**src/rtl/div_pkg.sv**
```systemverilog
// -----------------------------------------------------------------------------
// div_pkg
// Shared definitions for the div_ctrl clock-divider controller.
//   - div_state_e : controller state encoding (IDLE / RUN / PEND / STOP)
//   - MIN_NUM     : smallest divide ratio that still yields a real period
//   - DEF_NUM     : divide ratio loaded at reset
//   - DEF_DUTY    : high-cycle count loaded at reset (2/4 = 50 %)
// -----------------------------------------------------------------------------
package div_pkg;

    typedef enum logic [1:0] {
        ST_IDLE = 2'd0,
        ST_RUN  = 2'd1,
        ST_PEND = 2'd2,
        ST_STOP = 2'd3
    } div_state_e;

    localparam int MIN_NUM  = 2;
    localparam int DEF_NUM  = 4;
    localparam int DEF_DUTY = 2;

endpackage

```
**src/rtl/div_period_cnt.sv**
```systemverilog
// -----------------------------------------------------------------------------
// div_period_cnt
// Loadable modulo counter that sequences one divider period.
// Ports:
//   clk_sig   in   system clock
//   reset_sig in   synchronous active-high reset
//   run       in   advance the counter this cycle
//   load      in   force the counter back to 0 (wins over run)
//   num       in   modulus; the counter runs 0..num-1
//   cnt       out  current count
//   wrap      out  high on the last cycle of a period (cnt == num-1 while running)
// -----------------------------------------------------------------------------
module div_period_cnt #(
    parameter int CNT_W = 8
) (
    input  logic             clk_sig,
    input  logic             reset_sig,
    input  logic             run,
    input  logic             load,
    input  logic [CNT_W-1:0] num,
    output logic [CNT_W-1:0] cnt,
    output logic             wrap
);
    import div_pkg::*;

    logic [CNT_W-1:0] cnt_q;
    logic [CNT_W-1:0] cnt_d;

    // Wrap detection and next count value.
    always_comb begin
        cnt_d = cnt_q;
        wrap  = run && !load && (cnt_q == (num - {{(CNT_W-1){1'b0}}, 1'b1}));
        if (load) begin
            cnt_d = {CNT_W{1'b0}};
        end else if (run) begin
            if (wrap) begin
                cnt_d = {CNT_W{1'b0}};
            end else begin
                cnt_d = cnt_q + {{(CNT_W-1){1'b0}}, 1'b1};
            end
        end else begin
            cnt_d = cnt_q;
        end
    end

    // Count register.
    always_ff @(posedge clk_sig) begin
        if (reset_sig) begin
            cnt_q <= {CNT_W{1'b0}};
        end else begin
            cnt_q <= cnt_d;
        end
    end

    assign cnt = cnt_q;

endmodule

```
**src/rtl/div_ctrl.sv**
```systemverilog
// -----------------------------------------------------------------------------
// div_ctrl
// Runtime-configurable clock divider. Ratio/duty arrive over a valid/ready
// handshake, are validated, and only take effect at a period boundary so
// div_sig never glitches. Start/stop is sequenced so every period completes.
// Ports:
//   clk_sig        in   system clock
//   reset_sig      in   synchronous active-high reset
//   en_sig         in   run request (level)
//   cfg_valid_sig  in   config offer
//   cfg_ready_sig  out  config can be accepted (low only while a config is pending)
//   cfg_num_sig    in   requested divide ratio
//   cfg_duty_sig   in   requested high cycles per period
//   div_sig        out  divided output (registered)
//   tick_sig       out  one-cycle pulse at the start of each period (registered)
//   cfg_err_sig    out  one-cycle pulse: offered config rejected
//   pend_sig       out  accepted config waiting for the next boundary
//   active_num_sig out  divide ratio currently in use
// -----------------------------------------------------------------------------
module div_ctrl #(
    parameter int CNT_W    = 8,
    parameter int DEF_NUM  = div_pkg::DEF_NUM,
    parameter int DEF_DUTY = div_pkg::DEF_DUTY
) (
    input  logic             clk_sig,
    input  logic             reset_sig,
    input  logic             en_sig,
    input  logic             cfg_valid_sig,
    output logic             cfg_ready_sig,
    input  logic [CNT_W-1:0] cfg_num_sig,
    input  logic [CNT_W-1:0] cfg_duty_sig,
    output logic             div_sig,
    output logic             tick_sig,
    output logic             cfg_err_sig,
    output logic             pend_sig,
    output logic [CNT_W-1:0] active_num_sig
);
    import div_pkg::*;

    // A config is usable when it has at least two cycles per period and the
    // high time fits inside the period.
    function automatic logic cfg_legal(input logic [CNT_W-1:0] num,
                                       input logic [CNT_W-1:0] duty);
        return (num >= CNT_W'(MIN_NUM)) && (duty <= num);
    endfunction

    div_state_e       state_q, state_d;
    logic [CNT_W-1:0] num_act_q, num_act_d;
    logic [CNT_W-1:0] duty_act_q, duty_act_d;
    logic [CNT_W-1:0] shd_num_q, shd_num_d;
    logic [CNT_W-1:0] shd_duty_q, shd_duty_d;
    logic             pend_q, pend_d;
    logic             div_q, div_d;
    logic             tick_q, tick_d;
    logic             err_q, err_d;

    logic [CNT_W-1:0] cnt_s;
    logic             wrap_s;
    logic             running_s;
    logic             xfer_s;
    logic             legal_s;

    assign running_s = (state_q != ST_IDLE);
    assign xfer_s    = cfg_valid_sig && !pend_q;
    assign legal_s   = cfg_legal(cfg_num_sig, cfg_duty_sig);

    // Counter is held at 0 while idle so the first running cycle is cnt == 0.
    div_period_cnt #(
        .CNT_W (CNT_W)
    ) u_cnt (
        .clk_sig   (clk_sig),
        .reset_sig (reset_sig),
        .run       (running_s),
        .load      (!running_s),
        .num       (num_act_q),
        .cnt       (cnt_s),
        .wrap      (wrap_s)
    );

    // Config apply rules, next state and next outputs.
    always_comb begin
        state_d    = state_q;
        num_act_d  = num_act_q;
        duty_act_d = duty_act_q;
        shd_num_d  = shd_num_q;
        shd_duty_d = shd_duty_q;
        pend_d     = pend_q;
        err_d      = 1'b0;
        div_d      = running_s && (cnt_s < duty_act_q);
        tick_d     = running_s && (cnt_s == {CNT_W{1'b0}});

        // A rejected offer is still consumed; it only raises the error pulse.
        if (xfer_s && !legal_s) begin
            err_d = 1'b1;
        end else begin
            err_d = 1'b0;
        end

        if (!running_s) begin
            // Idle: no period in flight, so a legal config applies at once.
            if (xfer_s && legal_s) begin
                num_act_d  = cfg_num_sig;
                duty_act_d = cfg_duty_sig;
            end else begin
                num_act_d  = num_act_q;
            end
        end else if (wrap_s) begin
            // Boundary: a shadowed config loads here; an offer arriving on
            // this very cycle (only possible with nothing pending) skips the
            // shadow and governs the next period directly.
            if (pend_q) begin
                num_act_d  = shd_num_q;
                duty_act_d = shd_duty_q;
                shd_num_d  = {CNT_W{1'b0}};
                shd_duty_d = {CNT_W{1'b0}};
                pend_d     = 1'b0;
            end else if (xfer_s && legal_s) begin
                num_act_d  = cfg_num_sig;
                duty_act_d = cfg_duty_sig;
            end else begin
                pend_d     = 1'b0;
            end
        end else begin
            // Mid-period: park the config until the next boundary.
            if (xfer_s && legal_s) begin
                shd_num_d  = cfg_num_sig;
                shd_duty_d = cfg_duty_sig;
                pend_d     = 1'b1;
            end else begin
                pend_d     = pend_q;
            end
        end

        case (state_q)
            ST_IDLE: begin
                if (en_sig) begin
                    state_d = ST_RUN;
                end else begin
                    state_d = ST_IDLE;
                end
            end
            ST_RUN, ST_PEND, ST_STOP: begin
                // Dropping en_sig on the final cycle of a period ends straight
                // away; otherwise the period is finished in STOP. Re-asserting
                // en_sig before the wrap resumes without a gap.
                if (!en_sig) begin
                    if (wrap_s) begin
                        state_d = ST_IDLE;
                    end else begin
                        state_d = ST_STOP;
                    end
                end else if (pend_d) begin
                    state_d = ST_PEND;
                end else begin
                    state_d = ST_RUN;
                end
            end
            default: begin
                state_d = ST_IDLE;
            end
        endcase
    end

    // State, active/shadow config and registered outputs.
    always_ff @(posedge clk_sig) begin
        if (reset_sig) begin
            state_q    <= ST_IDLE;
            num_act_q  <= CNT_W'(DEF_NUM);
            duty_act_q <= CNT_W'(DEF_DUTY);
            shd_num_q  <= {CNT_W{1'b0}};
            shd_duty_q <= {CNT_W{1'b0}};
            pend_q     <= 1'b0;
            div_q      <= 1'b0;
            tick_q     <= 1'b0;
            err_q      <= 1'b0;
        end else begin
            state_q    <= state_d;
            num_act_q  <= num_act_d;
            duty_act_q <= duty_act_d;
            shd_num_q  <= shd_num_d;
            shd_duty_q <= shd_duty_d;
            pend_q     <= pend_d;
            div_q      <= div_d;
            tick_q     <= tick_d;
            err_q      <= err_d;
        end
    end

    assign cfg_ready_sig  = !pend_q;
    assign div_sig        = div_q;
    assign tick_sig       = tick_q;
    assign cfg_err_sig    = err_q;
    assign pend_sig       = pend_q;
    assign active_num_sig = num_act_q;

endmodule

```
**config.mk**
```make
export PLATFORM = asap7
export DESIGN_NAME = div_ctrl
export DESIGN_NICKNAME = d
export VERILOG_FILES = /design/src/rtl/div_pkg.sv /design/src/rtl/div_period_cnt.sv /design/src/rtl/div_ctrl.sv
export SDC_FILE = /design/constraint.sdc
export NUM_CORES = 1
export LEC_CHECK = 0
export ABC_AREA = 1
export BUFFER_PORTS_ARGS = -buffer_cell BUFx2_ASAP7_75t_R
export CORE_MARGIN = 2
export CORE_UTILIZATION = 36
export CORNER = BC
export CTS_CLUSTER_DIAMETER = 8
export DETAILED_ROUTE_END_ITERATION = 6
export MAX_ROUTING_LAYER = M5
export PLACE_DENSITY_LB_ADDON = 0.08
export SYNTH_ARGS = -nofsm -noshare
export SYNTH_HDL_FRONTEND = slang
export SYNTH_SLANG_ARGS = --single-unit
```
**constraint.sdc**
```tcl
# times in ps, capacitances in fF
create_clock -name clk_sig -period 360 [get_ports clk_sig]
set_input_delay 54 -clock clk_sig [delete_from_list [all_inputs] [get_ports clk_sig]]
set_output_delay 54 -clock clk_sig [all_outputs]
set_load 3 [all_outputs]
```
==> results.md, run 1 <==
* Status: finished clean
* Slowest cell on crit path: DFFHQNx1
* Gr usage total at 6.484%
* Vias in the first global route at 3221
* Remaining antenna violation count at 0
* Worst slew slack as a fraction of its limit at 52.49%
* Final hold violation count at 0
* Global-route wire length before repair at 1650 um
* First DRT Iteration DRCs at 46
* DPL Wire Length at 822.4 um
* Slowest Stage Delay on Critical Path at 63 ps
* Fin crit share at 82.66%
* RSZ-0062 raised after global routing: no
* Cell Area, Synth at 53.51 um2
* Critical Path AT at about 330 ps
* Pleak at 35.15 nW
* Die Ht at 16.19 um
* I/O pin count at 33
* Xor and xnor area share after synthesis at 4.251%
* Die Footprint at 262.1 um2
* Core area at around 140 um2
* Compound-cell area share of the yosys netlist at roughly a fifth
* Rows at between 40 and 50
* Fin. max-slew vios at 0
* Crit. End Element: flip-flop
* Post-CTS Resized at 0
* Ratio of cells with drive above 1 in the final layout at 24.77%
* Routed Wire Length at 1029 um
* TritonCTS sink count at 46
* Die Wd at 16.19 um
* Most frequent cells in the layout: 57 x INVx1, 50 x NAND2x1, 46 x DFFHQNx1, 45 x NOR2x1, 34 x AOI21x1
* Clk_skew at ~4.4 ps
* Post-Syn Instances at 416
* Register bit total from synthesis at 46
* Vias at 3214
* Clock period minus worst slack at 297.6 ps
* Post-Route Setup TNS at 0 ps
* Worst slew pin tran at 152.0 ps
* Buffers added on ports at 32
* Post-DR vias/cell at 6.087
* Skew-Pair Late Insertion Delay at 46 ps
* Nets at 459
* CP required at 396 ps
* # hold bufs at CTS at 0
* Pin count of the biggest net entering global routing at 20
* Hold Crit Class: in2reg
* Gr ovfl total at 0
* Total power at around 0.52 mW
* Placer congestion estimate at between 0.5 and 0.6
* Worst reg-to-reg path cell count at 11
* Worst hold slack at roughly 24 ps
* Wire length per cell at 1.949 um
* Crit Path Max Fanout at 12
* Max Clk Rate at 3360 MHz
* PD cells at between 8000 and 9000 nW/um2
* Area share of fa/ha/maj cells after synthesis at 0.2452%
* Synth async-reset ratio at 0%
* Synth Flop Type: DFFHQNx1
* H-Tree Depth at 2
* Antenna Cells at 0
* Final setup viols at 0
* Main combinational cell family by area after synthesis: simple AND/OR/NAND/NOR gates
* Initial DRT Pass Iterations at 2
* Max-cap violations at 0
* Syn Area/Cell at between 0.1 and 0.15 um2
* Worst VDD drop at 2.154 mV
* Clk buf depth at 2
* Layout area overhead at 7.847%
* Crit path launch type: flip-flop
* Simple-Gate Fraction of Synth Area at around two fifths
* Ordered cell list for the critical path: NAND3x2 > NOR3x2 > NOR2x1 > XOR2x2 > NOR2x2 > NAND2x2 > NOR2x2 > NAND2x2 > BUFx6f > NAND3x1 > NAND2x1
* Crit path kind: reg2reg
* Yosys Warn Count at 1
* Hold Crit Depth at 3
* DRC viols at 0
* Root buffer cell: BUFx4
* CTS tree: done
* Post-synth cell types at 31
* Net Count, Synth at 436
* Most common cell after layout, fill and taps aside: INVx1
* Initial Utilization at a little under two fifths
* Register area share after synthesis at 25.07%
* Worst-path clk slew at 19 ps
* Setup repair bufs after CTS at 0
* CTS Buf Count at 5
[final cells by class]
type,count,area (um2)
fillers,771,85.99
multi-input cells,285,35.05
flip-flops and latches,46,13.41
inverters,64,2.916
repair buffers,37,2.829
well taps,88,2.566
clock buffers,8,0.9331
[cell families (layout without fill, tap and decap cells)]
| kind of cell | count (synthesis) | after routing |
|---|---|---|
| AO/OA/AOI/OAI | 93 | 93 |
| XOR/XNOR | 14 | 14 |
| adder cells (fa/ha/maj) | 1 | 1 |
| buffers and inverters | 85 | 109 |
| flip-flops | 46 | 46 |
| AND/OR/NAND/NOR | 177 | 177 |
[cells in the mapped netlist, types with 6 or more instances]
cell type	instances	area, um2
NOR2x1	45	3.937
NAND3x1	27	4.330
OAI22x1	18	2.624
DFFHQNx1	46	13.41
AND3x1	11	0.9623
XOR2x2	9	1.443
NOR2x2	6	0.8748
AOI21x1	34	3.966
NAND2x2	18	2.624
OAI21x1	26	3.033
INVx2	6	0.3499
AO21x1	7	0.6124
BUFx2	12	0.8748
INVx1	57	2.493
NAND2x1	50	4.374
NAND3x2	11	3.208
[routing by layer]
metal	track usage, %	up-vias	share of wire, %	routed length (um)
M1	-	1368	-	-
M2	10.71	1756	43	443
M3	10.17	67	50	510
M4	1.461	23	3.9	40
M5	1.784	0	3.3	34
M6	-	0	0	0
M7	-	-	0	0
[per-stage QoR]
stage / cell area (um2) / util [%] / instances / worst slack, ps
2_1_floorplan: 53.51 / - / 416 / 80.39
3_3_place_gp: 56.77 / 39.51 / 520 / 61.49
3_5_place_dp: 56.77 / 39.51 / 520 / 57.84
4_1_cts: 57.71 / 40.16 / 528 / 61.22
5_1_grt: 57.71 / 40.16 / 528 / 46.32
6_report: 57.71 / 40.16 / 528 / 62.42
[report_power, final]
group | total [mW] | switching (mW) | internal [mW]
Sequential | 0.218 | 0.00986 | 0.208
Clock | 0.129 | 0.0666 | 0.0623
Combinational | 0.170 | 0.113 | 0.0569
Total | 0.517 | 0.190 | 0.327
[registers in the layout, summed over array words and instances (netlist names), 2 cells and up]
| register | flops |
|---|---|
| state_q | 2 |
| shd_num_q | 8 |
| duty_act_q | 8 |
| active_num_sig | 8 |
| u_cnt.cnt | 8 |
| shd_duty_q | 8 |
[path summary, 6_finish.rpt]
| kind | startpoint | endpoint | slack (ps) |
|---|---|---|---|
| hold / removal | en_sig | state_q[0] | 24 |
| hold reg to reg | duty_act_q[1] | duty_act_q[1] | 46 |
| setup reg to reg | active_num_sig[1] | shd_duty_q[5] | 62 |
| setup / recovery | active_num_sig[1] | shd_duty_q[5] | 62 |
[critical path: cells and delay by family (launching register included)]
kind	cells	cell delay (ps)
flops	1	63
buf+inv	1	29
xor+xnor	1	31
simple gates	9	156
Note: power is estimated with default switching activity, not from simulation.
==> run 2: changes to the inputs <==
==> constraint.sdc (replaced) <==
# times in ps, capacitances in fF
create_clock -name clk_sig -period 290 [get_ports clk_sig]
set_input_delay 43.5 -clock clk_sig [delete_from_list [all_inputs] [get_ports clk_sig]]
set_output_delay 43.5 -clock clk_sig [all_outputs]
set_load 3 [all_outputs]
==> results.md, run 2 (synthesis results as in run 1) <==
* Pleak at 36.47 nW (+3.7%)
* Logic pwr share at 35.0% (+2.1 points)
* DRC viols at 0 (unchanged)
* Crit Path Max Fanout at 17 (+5)
* First DRT Iteration DRCs at 38 (-17%)
* Die Ht at 16.19 um (unchanged)
* Slowest Stage Delay on Critical Path at 56 ps (-7 ps)
* Hold path startpoint: en_sig
* Sequential cell area at 13.41 um2 (unchanged)
* PD cells at 10770 nW/um2 (+20%)
* Worst hold endpoint: state_q[0]
* Total power at 0.6319 mW (+22%)
* Crit path launch type: flip-flop
* Placer congestion estimate at 0.5539 (+1.0%)
* Filler cell count at 745 (-3.4%)
* Final setup viols at 0 (unchanged)
* Global-route wire length before repair at 1711 um (+3.7%)
* Post-DR vias/cell at 6.180 (+1.5%)
* RSZ-0062 raised after global routing: no
* Core area at 143.7 um2 (unchanged)
* Status: finished clean
* Sw Pwr at 0.2430 mW (+28%)
* Cell Area, Placed at 57.91 um2 (+2.0%)
* Max-cap violations at 0 (unchanged)
* H-Tree Depth at 2 (unchanged)
* Crit. End Element: flip-flop
* Nets at 470 (+2.4%)
* Skew-Pair Late Insertion Delay at 45 ps (about the same)
* Int Pwr at 0.3889 mW (+19%)
* Fin. max-slew vios at 0 (unchanged)
* Layout area overhead at 9.672%
* TritonCTS sink count at 46 (unchanged)
* Worst reg-to-reg path cell count at 13 (+2)
* CP startpoint: active_num_sig[1]
* Post-CTS Resized at 0 (unchanged)
* Post-route cell area at 58.68 um2 (+1.7%)
* Worst slew pin tran at 152.2 ps (+0.1717 ps)
* Switching part of the total at 38.45% (+1.7 points)
* Initial Utilization at 37.24% (unchanged)
* Hold Crit Depth at 3 (unchanged)
* Routed Wire Length at 1068 um (+3.8%)
* Fin crit share at 92.86% (+10 points)
* Area of the multi-input gates at 35.05 um2 (unchanged)
* CTS Buf Count at 5 (unchanged)
* Clk buf depth at 2 (unchanged)
* Clock group share of total power at 22.4% (-2.6 points)
* Worst r2r src: active_num_sig[1]
* Pin count of the biggest net entering global routing at 23 (+15%)
* # hold bufs at CTS at 0 (unchanged)
* Worst-path clk slew at 20 ps (about the same)
* Most common cell after layout, fill and taps aside: INVx1
* CTS tree: done
* Ordered cell list for the critical path: BUFx3 > XOR2x2 > AOI21x1 > NAND2x1 > NOR2x1 > NAND2x1 > NOR2x1 > NAND2x2 > NOR2x2 > NOR2x2 > BUFx6f > NAND3x1 > NAND2x2
* Ratio of cells with drive above 1 in the final layout at 26.61% (+1.8 points)
* Crit path kind: reg2reg
* Vias in the first global route at 3258 (+1.1%)
* Clk_skew at 2.752 ps (-1.686 ps)
* Max Clk Rate at 3713 MHz (+11%)
* Final hold violation count at 0 (unchanged)
* Post-Route Setup TNS at 0 ps (unchanged)
* Gr ovfl total at 0 (unchanged)
* Root buffer cell: BUFx4
* Slowest cell on crit path: DFFHQNx1
* Critical Path AT at 307 ps (-27 ps)
* Vias at 3331 (+3.6%)
* CP required at 328 ps (-68 ps)
* DPL Wire Length at 855 um (+4.0%)
* Antenna Cells at 0 (unchanged)
* I/O pin count at 33 (unchanged)
* Hold Crit Class: in2reg
* Remaining antenna violation count at 0 (unchanged)
* Setup repair bufs after CTS at 0 (unchanged)
* Share of power burned in registers at 42.6% (+0.5 points)
* Die Footprint at 262.1 um2 (unchanged)
* Die Wd at 16.19 um (unchanged)
* Rows at 44 (unchanged)
* Buffers added on ports at 32 (unchanged)
* Clock period minus worst slack at 269.3 ps (-28.28 ps)
* Wire length per cell at 1.981 um (+1.7%)
* Worst VDD drop at 2.490 mV (+16%)
* Worst slew slack as a fraction of its limit at 52.43% (-0.054 points)
* Initial DRT Pass Iterations at 2 (unchanged)
* Most frequent cells in the layout: 57 x INVx1, 50 x NAND2x1, 46 x DFFHQNx1, 45 x NOR2x1, 34 x AOI21x1
* RR Endpoint: shd_num_q[1]
* Gr usage total at 6.710% (+0.23 points)
* R2r setup slk at 21 ps (-42 ps)
[run 2: cell types whose count changed in the layout (fill, tap and decap cells not counted), sizes merged]
cell,before,now
INV,64,66
BUF,45,54
[run 2: critical path, delay by kind of cell, from the launching register on]
family | cells | cell delay, ps
buf+inv | 2 | 46
xor+xnor | 1 | 25
compound gates | 1 | 7
flops | 1 | 56
simple gates | 9 | 118
[run 2: cell type report]
cell class / instances / share of cell area (%)
flip-flops and latches: 46 / 22.86
multi-input cells: 285 / 59.73
well taps: 88 / 4.373
repair buffers: 48 / 6.758
clock inverters: 2 / 0.2484
clock buffers: 6 / 1.068
inverters: 64 / 4.969
[run 2: worst max path at each step]
| stage | endpoint | slack [ps] |
|---|---|---|
| floorplan | shd_duty_q[0] | 17 |
| detailed placement | shd_num_q[4] | 20 |
| global route | shd_num_q[3] | 13 |
| CTS | shd_num_q[3] | 24 |
| global placement | shd_num_q[4] | 23 |
| finish | shd_num_q[1] | 21 |
[run 2: metrics by stage]
stage          worst slack (ps)  util, %  std cells  hold WS (ps)
2_1_floorplan             16.98        -        416         43.00
3_3_place_gp              23.05    40.30        531         44.89
3_5_place_dp              20.50    40.30        531         45.01
4_1_cts                   23.85    40.84        539         11.13
5_1_grt                   12.82    40.84        539         11.19
6_report                  20.70    40.84        539         12.51
[run 2: power groups by stage]
stage                     registers [mW]  clock network (mW)  logic (mW)
after global placement             0.279                   0       0.224
after CTS                          0.269               0.144       0.225
final                              0.269               0.141       0.221
after detailed placement           0.279                   0       0.224
after global routing               0.270               0.151       0.234
after floorplan                    0.277                   0       0.191
[run 2: metal layers]
metal	share of wire (%)	wire length [um]	vias up	track usage (%)
M7	0	0	-	-
M6	0	0	0	-
M5	2.5	27	0	1.246
M4	4.5	48	22	1.744
M3	50	539	85	10.58
M2	42	452	1832	11.33
M1	-	-	1392	-
==> run 3: changes to the inputs <==
--- a/config.mk
+++ b/config.mk
@@ -6,12 +6,12 @@
 export NUM_CORES = 1
 export LEC_CHECK = 0
 export ABC_AREA = 1
-export BUFFER_PORTS_ARGS = -buffer_cell BUFx2_ASAP7_75t_R
 export CORE_MARGIN = 2
 export CORE_UTILIZATION = 36
 export CORNER = BC
 export CTS_CLUSTER_DIAMETER = 8
 export DETAILED_ROUTE_END_ITERATION = 6
+export DONT_BUFFER_PORTS = 1
 export MAX_ROUTING_LAYER = M5
 export PLACE_DENSITY_LB_ADDON = 0.08
 export SYNTH_ARGS = -nofsm -noshare
==> results.md, run 3 (synthesis results as in run 1) <==
* Routed Wire Length at 1093 um (+2.3%)
* Gr usage total at 6.789% (+0.079 points)
* Total power at 0.6185 mW (-2.1%)
* Status: finished clean
* Die Ht at 16.19 um (unchanged)
* Post-CTS Resized at 0 (unchanged)
* Crit path kind: reg2reg
* Hold Crit Class: in2reg
* Die Footprint at 262.1 um2 (unchanged)
* Initial Utilization at 37.24% (unchanged)
* Setup ws final at 22.83 ps (+2.132 ps)
* Pin count of the biggest net entering global routing at 22 (-4.3%)
* Filler cell count at 724 (-2.8%)
* Layout area overhead at 7.438%
* Vias at 3345 (+0.42%)
* CTS tree: done
* Worst slew pin tran at 148.4 ps (-3.789 ps)
* CP required at 328 ps (about the same)
* Most frequent cells in the layout: 57 x INVx1, 50 x NAND2x1, 46 x DFFHQNx1, 45 x NOR2x1, 34 x AOI21x1
* Final hold violation count at 0 (unchanged)
* Fin crit share at 92.13% (-0.74 points)
* Die Wd at 16.19 um (unchanged)
* DRC viols at 0 (unchanged)
* TritonCTS sink count at 46 (unchanged)
* PD cells at 10760 nW/um2 (about the same)
* Root buffer cell: BUFx4
* DPL Wire Length at 831.1 um (-2.8%)
* Sw Pwr at 0.2347 mW (-3.4%)
* Int Pwr at 0.3837 mW (-1.3%)
* Wire length per cell at 2.090 um (+5.5%)
* Clock period minus worst slack at 267.2 ps (-2.132 ps)
* Max Clk Rate at 3743 MHz (+0.80%)
* Pleak at 35.50 nW (-2.7%)
* Rows at 44 (unchanged)
* Critical Path AT at 305 ps (-2 ps)
* Most common cell after layout, fill and taps aside: INVx1
* H-Tree Depth at 2 (unchanged)
* Clk_skew at 2.998 ps (+0.2466 ps)
* Nets at 454 (-3.4%)
* Vias in the first global route at 3183 (-2.3%)
* Post-DR vias/cell at 6.396 (+3.5%)
* Final setup viols at 0 (unchanged)
* Core area at 143.7 um2 (unchanged)
* CTS Buf Count at 5 (unchanged)
* Worst VDD drop at 2.971 mV (+19%)
* Skew-Pair Late Insertion Delay at 45 ps (about the same)
* Crit path launch type: flip-flop
* Post-Route Setup TNS at 0 ps (unchanged)
* Fin. max-slew vios at 0 (unchanged)
* M3 routed WL at 531 um (-1.5%)
* M4 Wirelength at 59 um (+23%)
* RSZ-0062 raised after global routing: no
* Clk buf depth at 2 (unchanged)
* Worst slew slack as a fraction of its limit at 53.62% (+1.2 points)
* Initial DRT Pass Iterations at 2 (unchanged)
* First DRT Iteration DRCs at 58 (+53%)
* Pre-CTS setup slack at 20.72 ps (+0.2232 ps)
* Buffers added on ports at 0 (-100%)
* Antenna Cells at 0 (unchanged)
* Ratio of cells with drive above 1 in the final layout at 23.91% (-2.7 points)
* Crit Path Max Fanout at 11 (-6)
* Switching part of the total at 37.95% (-0.50 points)
* Remaining antenna violation count at 0 (unchanged)
* Global-route wire length before repair at 1716 um (+0.29%)
* Gr ovfl total at 0 (unchanged)
* M2 WL at 465 um (+2.9%)
* Placer congestion estimate at 0.5433 (-1.9%)
* Share of power burned in registers at 43.6% (+1.0 points)
* Clock group share of total power at 22.9% (+0.5 points)
* I/O pin count at 33 (unchanged)
* Logic pwr share at 33.5% (-1.5 points)
* Worst-path clk slew at 21 ps (about the same)
* Worst hold slack at 2.434 ps (-10.07 ps)
* Crit. End Element: flip-flop
* Max-cap violations at 0 (unchanged)
-- run 3: worst max-delay path: stages (launching register included) --
cell      delay [ps]
DFFHQNx1          57
BUFx3             24
AOI21x1           11
INVx1             15
NAND3x1            9
NAND2x1           10
NOR2x1             9
NAND2x1           14
NOR2x1            14
NAND2x2           14
NOR2x2            15
NAND2x2           13
BUFx6f            24
NAND3x2           12
NAND2x2            8
-- run 3: worst paths after layout --
check                    startpoint       endpoint  slack, ps  depth (start not counted)
setup reg to reg  active_num_sig[0]  shd_duty_q[7]         23                         14
hold / removal      cfg_duty_sig[0]  shd_duty_q[0]          2                          2
hold reg to reg       duty_act_q[1]  duty_act_q[1]         45                          2
setup / recovery  active_num_sig[0]  shd_duty_q[7]         23                         14
-- run 3: final cells by class --
type                    instances  area, um2  share of cell area (%)
flip-flops and latches         46      13.41                   23.33
inverters                      64      2.916                   5.072
clock inverters                 2     0.1458                  0.2536
repair buffers                 32      2.770                   4.819
well taps                      88      2.566                   4.464
clock buffers                   6     0.6269                   1.091
multi-input cells             285      35.05                   60.97
-- run 3: repair_timing --
item                                    4_1_cts  5_1_grt
endpoints found under the setup margin        0        0
setup buffers                                 0        0
endpoints found under the hold margin        25        5
hold buffers                                 13        5
-- run 3: metrics by stage --
step / instances / cell area [um2] / utilization, %
global placement: 497 / 55.40 / 38.56
finish: 523 / 57.49 / 40.01
floorplan: 416 / 53.51 / -
global route: 523 / 57.49 / 40.01
CTS: 518 / 57.12 / 39.75
detailed placement: 497 / 55.40 / 38.56
-- run 3: layer usage --
metal / track usage, % / vias to the layer above / part of all wire [%]
M7: - / - / 0
M6: - / 0 / 0
M5: 1.754 / 0 / 3.4
M4: 1.833 / 24 / 5.4
M3: 10.33 / 98 / 49
M2: 11.41 / 1863 / 43
M1: - / 1360 / -
-- run 3: power groups by stage --
stage | Sequential (mW) | Combinational (mW) | Clock (mW)
final | 0.269 | 0.207 | 0.142
after floorplan | 0.277 | 0.191 | 0
after CTS | 0.270 | 0.208 | 0.145
after detailed placement | 0.279 | 0.200 | 0
after global routing | 0.270 | 0.218 | 0.152
after global placement | 0.279 | 0.200 | 0
